### config.mk
export PLATFORM = asap7
export DESIGN_NAME = ula_arbiter
export DESIGN_NICKNAME = d
export VERILOG_FILES = /design/src/rtl/ula_pkg.sv /design/src/rtl/ula_core.sv /design/src/rtl/ula_arbiter.sv
export SDC_FILE = /design/constraint.sdc
export NUM_CORES = 1
export LEC_CHECK = 0
export ABC_CLOCK_PERIOD_IN_PS = 1200
export BUFFER_PORTS_ARGS = -buffer_cell BUFx3_ASAP7_75t_R
export CAP_MARGIN = 40
export CORE_ASPECT_RATIO = 1.25
export CORE_MARGIN = 2.5
export CORE_UTILIZATION = 55
export CORNER = WC
export CTS_CLUSTER_DIAMETER = 15
export DETAILED_ROUTE_END_ITERATION = 10
export PLACE_DENSITY = 0.82
export REMOVE_ABC_BUFFERS = 1
export SYNTH_ARGS = -nofsm -noshare
export SYNTH_HDL_FRONTEND = slang
export SYNTH_HIERARCHICAL = 1
export SYNTH_MINIMUM_KEEP_SIZE = 0
export SYNTH_SLANG_ARGS = --single-unit
### constraint.sdc
# times in ps, capacitances in fF
create_clock -name clk -period 1200 [get_ports clk]
set_clock_uncertainty 15 [all_clocks]
set_input_delay 0 -clock clk [delete_from_list [all_inputs] [get_ports clk]]
set_output_delay 0 -clock clk [all_outputs]
set_load 10 [all_outputs]
### src/rtl/ula_pkg.sv
// rtl/ula_pkg.sv - opcode and FSM state encodings shared by the shared-ALU arbiter
package ula_pkg;

    localparam logic [1:0] OP_ADD  = 2'b00;
    localparam logic [1:0] OP_SUB  = 2'b01;
    localparam logic [1:0] OP_SHL  = 2'b10;
    localparam logic [1:0] OP_NAND = 2'b11;

    localparam logic [1:0] ST_IDLE = 2'd0;
    localparam logic [1:0] ST_EXEC = 2'd1;
    localparam logic [1:0] ST_RESP = 2'd2;

endpackage

### src/rtl/ula_core.sv
// rtl/ula_core.sv - combinational ALU: add, sub, shift-left, nand with carry/borrow
module ula_core #(
    parameter int W = 8
) (
    input  logic [1:0]   op,
    input  logic [W-1:0] a,
    input  logic [W-1:0] b,
    output logic [W-1:0] r,
    output logic         carry
);
    import ula_pkg::*;

    // W+1-bit result: the top bit is carry, borrow, or the last bit shifted out.
    // Shifting the zero-extended operand gives carry=a[0] at b==W and zero beyond.
    logic [W:0] ext;

    always_comb begin
        ext = '0;
        case (op)
            OP_ADD:  ext = {1'b0, a} + {1'b0, b};
            OP_SUB:  ext = {1'b0, a} - {1'b0, b};
            OP_SHL:  ext = {1'b0, a} << b;
            default: ext = {1'b0, ~(a & b)};
        endcase
        r     = ext[W-1:0];
        carry = ext[W];
    end

endmodule

### src/rtl/ula_arbiter.sv
// rtl/ula_arbiter.sv - round-robin arbiter sharing one ALU among NREQ requesters
module ula_arbiter #(
    parameter int NREQ = 4,
    parameter int W    = 8,
    parameter int IDW  = 2
) (
    input  logic              clk,
    input  logic              rst,
    input  logic [NREQ-1:0]   req_valid,
    input  logic [2*NREQ-1:0] req_op,
    input  logic [W*NREQ-1:0] req_a,
    input  logic [W*NREQ-1:0] req_b,
    output logic [NREQ-1:0]   req_ready,
    output logic              rsp_valid,
    input  logic              rsp_ready,
    output logic [IDW-1:0]    rsp_id,
    output logic [W-1:0]      rsp_r,
    output logic              rsp_carry,
    output logic              rsp_zero,
    output logic              busy
);
    import ula_pkg::*;

    logic [1:0]      state;
    logic [IDW-1:0]  ptr;
    logic [IDW-1:0]  lat_id;
    logic [1:0]      lat_op;
    logic [W-1:0]    lat_a;
    logic [W-1:0]    lat_b;
    logic [NREQ-1:0] grant;
    logic [IDW-1:0]  grant_id;
    logic            accept;
    logic [W-1:0]    alu_r;
    logic            alu_carry;

    // Scan from start downwards in priority so the closest requester at or after start wins.
    function automatic logic [NREQ-1:0] rr_pick(input logic [NREQ-1:0] valid,
                                                input logic [IDW-1:0]  start);
        logic [NREQ-1:0] pick;
        int idx;
        pick = '0;
        for (int i = NREQ - 1; i >= 0; i--) begin
            idx = (int'(start) + i) % NREQ;
            if (valid[idx]) begin
                pick      = '0;
                pick[idx] = 1'b1;
            end
        end
        return pick;
    endfunction

    always_comb begin
        grant    = rr_pick(req_valid, ptr);
        grant_id = '0;
        for (int i = 0; i < NREQ; i++) begin
            if (grant[i]) grant_id = IDW'(i);
        end
    end

    assign accept    = (state == ST_IDLE) && (|req_valid);
    assign req_ready = (state == ST_IDLE) ? grant : '0;
    assign rsp_valid = (state == ST_RESP);
    assign busy      = (state != ST_IDLE);

    ula_core #(.W(W)) u_core (
        .op    (lat_op),
        .a     (lat_a),
        .b     (lat_b),
        .r     (alu_r),
        .carry (alu_carry)
    );

    always_ff @(posedge clk or posedge rst) begin
        if (rst) begin
            state     <= ST_IDLE;
            ptr       <= '0;
            lat_id    <= '0;
            lat_op    <= '0;
            lat_a     <= '0;
            lat_b     <= '0;
            rsp_id    <= '0;
            rsp_r     <= '0;
            rsp_carry <= 1'b0;
            rsp_zero  <= 1'b0;
        end else begin
            case (state)
                ST_IDLE: begin
                    if (accept) begin
                        lat_id <= grant_id;
                        lat_op <= req_op[2*int'(grant_id) +: 2];
                        lat_a  <= req_a[W*int'(grant_id) +: W];
                        lat_b  <= req_b[W*int'(grant_id) +: W];
                        ptr    <= (grant_id == IDW'(NREQ - 1)) ? '0 : grant_id + IDW'(1);
                        state  <= ST_EXEC;
                    end
                end
                ST_EXEC: begin
                    rsp_id    <= lat_id;
                    rsp_r     <= alu_r;
                    rsp_carry <= alu_carry;
                    rsp_zero  <= (alu_r == '0);
                    state     <= ST_RESP;
                end
                ST_RESP: begin
                    if (rsp_ready) state <= ST_IDLE;
                end
                default: state <= ST_IDLE;
            endcase
        end
    end

endmodule

==> results of run 1 <==
-- through the flow --
stage          hold slack [ps]   util  setup WS (ps)  instances  cell area, um2
2_1_floorplan            -4.01      -            318        418            49.4
3_3_place_gp              17.3  0.692            293        592            60.2
3_5_place_dp              17.5  0.692            276        592            60.2
4_1_cts                  0.481  0.772            270        687            67.2
5_1_grt                 0.0417  0.774            236        689            67.3
6_report                  5.44  0.774            262        689            67.3
-- registers in the layout (all words and copies together) (netlist names) --
name       cells
lat_a          8
lat_b          8
rsp_r          8
lat_id         2
lat_op         2
ptr            2
rsp_id         2
state          2
rsp_carry      1
rsp_zero       1
-- synthesized netlist by cell type --
library cell  count
INVx1            72
AO21x1           65
DFFASRHQNx1      36
OA211x2          33
AND2x2           20
OA21x2           20
BUFx2            19
AND3x1           14
NAND2x1          12
AOI22x1          11
AO222x2          10
NOR2x1           10
OA222x2          10
XNOR2x2          10
OR2x2             9
AO221x1           8
BUFx6f            7
MAJx2             5
OR3x1             5
XNOR2x1           4
AO22x1            3
AOI21x1           3
OR4x1             3
AO32x1            2
BUFx3             2
FAx1              2
OAI21x1           2
OR5x1             2
XOR2x2            2
AND4x1            1
AO31x2            1
AOI211x1          1
AOI221x1          1
NAND2x2           1
OA221x2           1
OA22x2            1
OA31x2            1
OAI22x1           1
TIEHIx1           1
-- worst paths after layout --
check                                from        end  depth (start not counted)
worst max-delay path             lat_b[0]   rsp_zero                         16
worst min-delay path                  rst   state[1]                          4
worst max register to register   lat_b[0]   rsp_zero                         16
worst min register to register  lat_id[0]  lat_id[0]                          1
max in group asynchronous             rst   lat_b[5]                          4
min in group clk                req_op[4]  lat_op[0]                          4
-- layer usage --
metal,GRT usage,routed length (um),vias up
M7,0,0,-
M6,0,0,0
M5,0.0389,101,0
M4,0.0456,215,62
M3,0.161,684,386
M2,0.131,377,2519
M1,-,-,1836
-- kinds of logic (layout without fill, tap and decap cells) --
family / count (synthesis) / after routing
and+or+nand+nor: 77 / 77
AOI/OAI and AO/OA: 174 / 174
other: 1 / 36
buffers and inverters: 100 / 267
adders and majority gates: 7 / 7
DFF: 36 / 36
xor gates and xnor gates: 16 / 16
-- final cells by class --
type                            instances  share of cell area
Multi-Input combinational cell        274               0.461
Inverter                               72              0.0470
Sequential cell                        36               0.203
Tap cell                               76              0.0329
Clock buffer                            8              0.0102
Tie cell                               36              0.0234
Timing Repair Buffer                  187               0.223
-- tightest hold or removal path, delay by kind of cell --
| kind | cells | cell delay [ps] |
|---|---|---|
| buffers and inverters | 4 | 159 |
-- timing repair --
action | in CTS | in global routing
setup endpoints to repair | 0 | 0
hold buffers | 87 | 2
hold endpoints to repair | 56 | 2
-- report_power, final --
group | leakage, nW | switching [W] | total [W] | internal (W)
logic | 593 | 0.000141 | 0.000288 | 0.000145
clock network | 9.90 | 0.00000861 | 0.0000154 | 0.00000676
registers | 89.8 | 0.00000712 | 0.0000564 | 0.0000492
==> results.cfg, run 1 <==
[status]
run_status = completed

[worst_setup_path]
maximum_fanout_encountered_on_the_critical_timing_path = 15
timing_worst_setup_path_type = reg -> reg
rrSetupSlack_ps = 262
setup.worst_path.end_class = flop
cells_along_the_critical_path = INVx1 -> INVx1 -> AO21x1 -> XNOR2x2 -> FAx1 -> FAx1 -> INVx1 -> MAJx2 -> OA221x2 -> OA31x2 -> XNOR2x2 -> AO21x1 -> OR4x1 -> OR5x1 -> NOR2x1 -> AO21x1
critPathTopFamily = compound AO/OA/AOI/OAI gates
max_stage_delay_ps = 94
timing.critical_path.required_ps = 1236
crit_slowest_cell = DFFASRHQNx1
cp_num_buf_inv = 3
data_arrival_time_of_the_critical_path_ps = 973
crit_path_start_kind = flop

[timing]
fmaxAchievable_mhz = 1070
finalSetupViolCount = 0
fin_tns_setup_ps = 0
slew-limit-headroom = 0.288
rsz0062_at_grt = false
timing.final.hold_violations = 0
min_period_over_period = 0.781
transition_at_the_pin_with_the_smallest_max_transition_slack_ps = 228
maxSlewViolCount = 0
timing.final.crit_period_ps = 938

[route]
route.detailed.drc = 0
num_vias = 4803
drtIter0Drc = 163
drt_wl_total_um = 1380
drtPass1Iterations = 4
final_antenna_net_count = 0
route.detailed.vias_per_inst = 6.97
drt-wirelength-per-cell_um = 2.00

[floorplanning]
count_of_pins_on_the_block_boundary = 97
initial_utilization = 0.580
row_count = 38
die_y_um = 15.7
floorplan.core_area_um2 = 87.0
fp.dieW_um = 13.6
die-area_um2 = 213

[yosys]
synth-seq-cells = 36
synth_compound_gate_area_share = 0.405
synth-adder-area-share = 0.0211
synth_comb_area_leader = compound AO/OA/AOI/OAI gates
mappedNetlistArea_um2 = 50.4
simple_gate_fraction_of_synth_area = 0.137
synth.yosys.seq_area_share = 0.271
synth_largest_type_area_fraction = 0.271
post_synth_main_area_contributors = DFFASRHQNx1, AO21x1, OA211x2
postSynthAreaPerCell_um2 = 0.123
syn-instance-count = 411
synth_top_area_cell = DFFASRHQNx1
ys_types = 39
yosys.area_share.xor_xnor = 0.0520
ys_warn_count = 33

[finish]
nNetsFinal = 693
area_growth_pct = 33.5
final_common_cell = BUFx2
drive_gt1_frac = 0.522
multi_input_area_um2 = 31.0
antenna_cells = 0
final.fill_count = 430
seq_area_um2 = 13.6
final_cell_mix = BUFx2, BUFx3, INVx1, AO21x1

[global_route]
grt.total_usage = 0.0771
grt_pass1_vias = 4473
total_gr_overflow = 0
grt_first_pass_wirelength_um = 2160
grt_max_degree = 37

[clock_network]
clkLatencyLatePin_ps = 78
cts.reportedPaths.clkPinSlew_ps = 49
clock_tree_from_tritoncts = built
cts-resized-gates = 0
clock_path_buffers = 2
number_of_clock_buffers_inserted_by_tritoncts = 5
post-cts-setup-buffer-count = 0
cts-root-buf = BUFx2
cts.sinks = 36
cts_htree_levels = 2

[place]
numPortBuffers = 96
post-dp-hpwl_um = 1050
last_weighted_congestion_value_of_the_routability_driven_placer = 0.595

[job]
maxCapViolations = 0

[pwr]
total_leakage_power_nw = 693
total_power_w = 0.000359
vdd_drop_max_mv = 1.96
p_per_area_nw_per_um2 = 5340

[hold_path]
worstHoldPathType = in -> async
Note: power is estimated with default switching activity, not from simulation.
==> run 2, diff against run 1 <==
--- a/config.mk
+++ b/config.mk
@@ -5,7 +5,7 @@
 export SDC_FILE = /design/constraint.sdc
 export NUM_CORES = 1
 export LEC_CHECK = 0
-export ABC_CLOCK_PERIOD_IN_PS = 1200
+export ABC_CLOCK_PERIOD_IN_PS = 900
 export BUFFER_PORTS_ARGS = -buffer_cell BUFx3_ASAP7_75t_R
 export CAP_MARGIN = 40
 export CORE_ASPECT_RATIO = 1.25
==> constraint.sdc (replaced) <==
# times in ps, capacitances in fF
create_clock -name clk -period 900 [get_ports clk]
set_clock_uncertainty 15 [all_clocks]
set_input_delay 0 -clock clk [delete_from_list [all_inputs] [get_ports clk]]
set_output_delay 0 -clock clk [all_outputs]
set_load 10 [all_outputs]
==> results.cfg, run 2 (synthesis results as in run 1) <==
[route]
route.detailed.vias_per_inst = 6.95
wl_m2_um = 392
route.detailed.drc = 0
num_vias = 4826
drt-wirelength-per-cell_um = 2.06
final_antenna_net_count = 0
drtIter0Drc = 180
route.top_layer_used = M5
drt_wl_total_um = 1430
routed-wl-m4_um = 208
dr_wl_m3_um = 734
drtPass1Iterations = 4

[global_route]
grt_max_degree = 38
grt_first_pass_wirelength_um = 2210
grt_pass1_vias = 4583
grt.total_usage = 0.0799
total_gr_overflow = 0

[clock_network]
clock_path_buffers = 2
number_of_clock_buffers_inserted_by_tritoncts = 5
clkLatencyLatePin_ps = 82
cts-resized-gates = 0
cts.sinks = 36
cts.reportedPaths.clkPinSlew_ps = 56
post-cts-setup-buffer-count = 0
cts-root-buf = BUFx2
clock_tree_from_tritoncts = built
cts_htree_levels = 2

[finish]
seq_area_um2 = 13.6
nNetsFinal = 698
biggestRegsByFlops = lat_a x8, lat_b x8, rsp_r x8
multi_input_area_um2 = 31.0
drive_gt1_frac = 0.526
final_cell_mix = BUFx2, BUFx3, INVx1, AO21x1
area_growth_pct = 34.3
final_common_cell = BUFx2
final_cell_count_no_fill = 694
antenna_cells = 0
final.fill_count = 418

[pwr]
p_per_area_nw_per_um2 = 7160
vdd_drop_max_mv = 2.47
total_leakage_power_nw = 700

[status]
run_status = completed

[timing]
timing.final.hold_violations = 0
finalSetupViolCount = 0
rsz0062_at_grt = false
timing.final.crit_period_ps = 841
maxSlewViolCount = 0
min_period_over_period = 0.935
slew-limit-headroom = 0.240
fmaxAchievable_mhz = 1190
transition_at_the_pin_with_the_smallest_max_transition_slack_ps = 243
fin_tns_setup_ps = 0

[floorplanning]
die_y_um = 15.7
count_of_pins_on_the_block_boundary = 97
fp.dieW_um = 13.6
floorplan.core_area_um2 = 87.0
die-area_um2 = 213
initial_utilization = 0.580
row_count = 38

[worst_setup_path]
rrSetupSlack_ps = 59
setup.worst_path.end_class = flop
crit_path_start_kind = flop
data_arrival_time_of_the_critical_path_ps = 883
maximum_fanout_encountered_on_the_critical_timing_path = 9
reg2regPathDepth = 16
worst_r2r_startpoint = lat_b[0]
regToRegEndpoint = rsp_zero
timing.critical_path.required_ps = 941
timing_worst_setup_path_type = reg -> reg

[place]
numPortBuffers = 96
last_weighted_congestion_value_of_the_routability_driven_placer = 0.606
post-dp-hpwl_um = 1060
placedCellCount = 596

[hold_path]
worstHoldPathType = in -> async

[job]
maxCapViolations = 0
==> run 2: cell count changes in the layout (fill, tap and decap cells not counted), sizes merged <==
cell | previous run | this run
INV | 72 | 74
BUF | 195 | 198
==> run 2: power breakdown <==
group          internal [W]  leakage (nW)  total (W)  switching [W]
registers         0.0000656          89.8  0.0000752     0.00000954
logic              0.000196           598   0.000388       0.000191
clock network    0.00000895          11.4  0.0000223      0.0000133
total              0.000270           700   0.000485       0.000214
==> run 2: worst max-delay path, cell delays in order, from the launching register on <==
cell         delay [ps]
DFFASRHQNx1          90
INVx1                18
INVx1                53
AO21x1               45
XNOR2x2              60
FAx1                 61
FAx1                 58
INVx1                30
MAJx2                46
OA221x2              34
OA31x2               39
XNOR2x2              52
AO21x1               34
OR4x1                59
OR5x1                76
NOR2x1               17
AO21x1               28
==> run 2: layout make-up <==
type	instances	area share
Inverter	72	0.0467
Timing Repair Buffer	192	0.227
Tap cell	76	0.0327
Clock inverter	2	0.00237
Sequential cell	36	0.201
Tie cell	36	0.0232
Multi-Input combinational cell	274	0.458
Clock buffer	6	0.00839
==> run 2: worst max path at each step <==
stage                  start        to
global placement    lat_b[0]  rsp_zero
global route        lat_b[0]  rsp_zero
CTS                 lat_b[0]  rsp_zero
floorplan           lat_b[0]  rsp_zero
detailed placement  lat_b[0]  rsp_zero
finish              lat_b[0]  rsp_zero
==> run 2: routing by layer <==
layer  up-vias  track usage
M7           -            0
M6           0            0
M5           0       0.0367
M2        2532        0.132
M1        1847            -
M4          68       0.0428
M3         379        0.176
==> run 2: metrics by stage <==
step	util	setup slack [ps]	hold slack (ps)	total power (W)	area, um2
finish	0.779	58.6	1.78	0.000485	67.7
global route	0.779	30.2	2.85	0.000503	67.7
CTS	0.779	67.0	2.31	0.000482	67.7
detailed placement	0.695	72.0	18.4	0.000438	60.4
global placement	0.695	83.1	17.4	0.000433	60.4
floorplan	-	17.7	-4.01	0.000386	49.4
==> run 2: what timing repair did <==
| action | in CTS | in global routing |
|---|---|---|
| hold buffers | 90 | 0 |
| setup endpoints to repair | 0 | 0 |
| hold endpoints to repair | 56 | 0 |
==> run 3, diff against run 2 <==
--- a/config.mk
+++ b/config.mk
@@ -5,16 +5,17 @@
 export SDC_FILE = /design/constraint.sdc
 export NUM_CORES = 1
 export LEC_CHECK = 0
+export ABC_AREA = 1
 export ABC_CLOCK_PERIOD_IN_PS = 900
 export BUFFER_PORTS_ARGS = -buffer_cell BUFx3_ASAP7_75t_R
 export CAP_MARGIN = 40
 export CORE_ASPECT_RATIO = 1.25
 export CORE_MARGIN = 2.5
-export CORE_UTILIZATION = 55
+export CORE_UTILIZATION = 57
 export CORNER = WC
 export CTS_CLUSTER_DIAMETER = 15
 export DETAILED_ROUTE_END_ITERATION = 10
-export PLACE_DENSITY = 0.82
+export PLACE_DENSITY = 0.83
 export REMOVE_ABC_BUFFERS = 1
 export SYNTH_ARGS = -nofsm -noshare
 export SYNTH_HDL_FRONTEND = slang
==> results.cfg, run 3 <==
[global_route]
grt_pass1_vias = 5610
total_gr_overflow = 0
grt_first_pass_wirelength_um = 2730
grt_max_degree = 37
grt_most_used_layer = M3
groute.layer.m2.usage = 0.144
groute.layer.m3.usage = 0.190
m4_usage = 0.0428
grt.total_usage = 0.0852

[timing]
transition_at_the_pin_with_the_smallest_max_transition_slack_ps = 246
fin_tns_setup_ps = 0
finalSetupViolCount = 0
maxSlewViolCount = 0
timing.final.crit_period_ps = 808
timing.final.hold_violations = 0
min_period_over_period = 0.898
fmaxAchievable_mhz = 1240
slew-limit-headroom = 0.232
rsz0062_at_grt = false

[route]
drt_wl_total_um = 1700
route.detailed.drc = 0
drt-wirelength-per-cell_um = 1.92
final_antenna_net_count = 0
drtIter0Drc = 130
route.detailed.vias_per_inst = 6.32
num_vias = 5591
drtPass1Iterations = 3

[floorplanning]
floorplan.core_area_um2 = 106
fp.dieW_um = 14.4
row_count = 42
die_y_um = 16.8
count_of_pins_on_the_block_boundary = 97
die-area_um2 = 241
initial_utilization = 0.595

[place]
last_weighted_congestion_value_of_the_routability_driven_placer = 0.598
post-dp-hpwl_um = 1260
numPortBuffers = 96

[worst_setup_path]
crit_slowest_cell = DFFASRHQNx1
cells_along_the_critical_path = INVx1 -> INVx8 -> NAND2x2 -> NAND2x1 -> XOR2x2 -> FAx1 -> FAx1 -> INVx1 -> NAND3x1 -> OAI21x1 -> XOR2x2 -> AO21x1 -> OR4x1 -> OR5x1 -> NOR2x1 -> AO21x1
maximum_fanout_encountered_on_the_critical_timing_path = 8
data_arrival_time_of_the_critical_path_ps = 846
crit_path_start_kind = flop
reg2regPathDepth = 16
max_stage_delay_ps = 90
timing_worst_setup_path_type = reg -> reg
setup.worst_path.end_class = flop
timing.critical_path.required_ps = 938

[clock_network]
cts-root-buf = BUFx4
clkLatencyLatePin_ps = 81
post-cts-setup-buffer-count = 0
cts_htree_levels = 2
clock_path_buffers = 2
cts.reportedPaths.clkPinSlew_ps = 35
clock_tree_from_tritoncts = built
cts.sinks = 36
number_of_clock_buffers_inserted_by_tritoncts = 5

[yosys]
synth_top_area_cell = DFFASRHQNx1
ys_warn_count = 33
post_synth_main_area_contributors = DFFASRHQNx1, OAI21x1, NAND2x1
synth.yosys.seq_area_share = 0.217
async_reset_ff_frac = 1.00
ys_types = 36
syn-instance-count = 564
mappedNetlistArea_um2 = 63.0
postSynthAreaPerCell_um2 = 0.112
post_synth_most_frequent_cells = INVx1, NAND2x1, NOR2x1
ys.flop_type = DFFASRHQNx1
synth.most_common_cell = INVx1
synth_largest_type_area_fraction = 0.217
synth-seq-cells = 36

[finish]
final_common_cell = BUFx2
biggestRegsByFlops = lat_a x8, lat_b x8, rsp_r x8
area_growth_pct = 31.1
final_cell_mix = BUFx2, INVx1, BUFx3, NAND2x1, NOR2x1
nNetsFinal = 880
antenna_cells = 0
drive_gt1_frac = 0.389
utilization = 0.780

[hold_path]
worstHoldPathType = in -> reg
hold_path_depth = 6

[status]
run_status = completed

[job]
maxCapViolations = 0
-- run 3: changes by cell type after synthesis, moves of 31 or more --
cell / change
AOI21x1: +42
OAI21x1: +47
NOR2x1: +52
OA211x2: -31
NAND2x1: +50
-- run 3: cell families after synthesis --
family,Yosys count,share of synthesized area
AOI/OAI and AO/OA,152,0.267
xor gates and xnor gates,8,0.0206
adders and majority gates,2,0.00648
buffers and inverters,132,0.116
DFF,36,0.217
other,1,0.000694
and+or+nand+nor,233,0.373
-- run 3: worst paths after layout --
| path | slack (ps) | end | startpoint |
|---|---|---|---|
| max in group asynchronous | 800 | lat_b[0] | rst |
| setup / recovery | 92 | rsp_zero | lat_op[1] |
| hold / removal | 4 | lat_b[5] | req_b[21] |
| setup reg to reg | 92 | rsp_zero | lat_op[1] |
| min in group asynchronous | 10 | rsp_r[1] | rst |
| hold reg to reg | 74 | lat_id[1] | lat_id[1] |
-- run 3: metal layers --
metal / routed length, um / share of wire
M4: 203 / 0.12
M7: 0 / 0
M2: 490 / 0.29
M3: 900 / 0.53
M6: 0 / 0
M5: 104 / 0.061
-- run 3: what timing repair did --
item	4_1_cts	5_1_grt
hold endpoints to repair	55	0
gates resized for setup	0	0
hold buffers	113	0
-- run 3: area by class of cell --
class | count | area (um2)
tie | 36 | 1.57
multi-input combinational | 395 | 42.0
timing repair buffer | 217 | 17.2
clock inverter | 1 | 0.102
fill | 469 | 23.4
sequential | 36 | 13.6
clock buffer | 7 | 0.656
tap | 84 | 2.45
inverter | 108 | 4.94
-- run 3: through the flow --
stage                     instance area, um2  cells  setup WS, ps  hold slack (ps)
after floorplan                         62.1    575          30.1            -4.97
after global placement                  73.6    763           116             21.5
after detailed placement                73.6    763          98.6             21.9
after CTS                               82.6    884          94.6            0.769
after global routing                    82.6    884          59.3             3.27
final                                   82.6    884          91.7             4.30
-- run 3: worst max-delay path: cells and delay by family, from the launching register on --
| family | cells | cell delay (ps) |
|---|---|---|
| buffers and inverters | 3 | 154 |
| and+or+nand+nor | 6 | 219 |
| AOI/OAI and AO/OA | 3 | 89 |
| xor gates and xnor gates | 2 | 101 |
| DFF | 1 | 90 |
| adders and majority gates | 2 | 111 |
Power of run 3 is left out: the tool's default activity adds up to more than one toggle a clock period on the data nets, which glitch-free logic cannot reach.
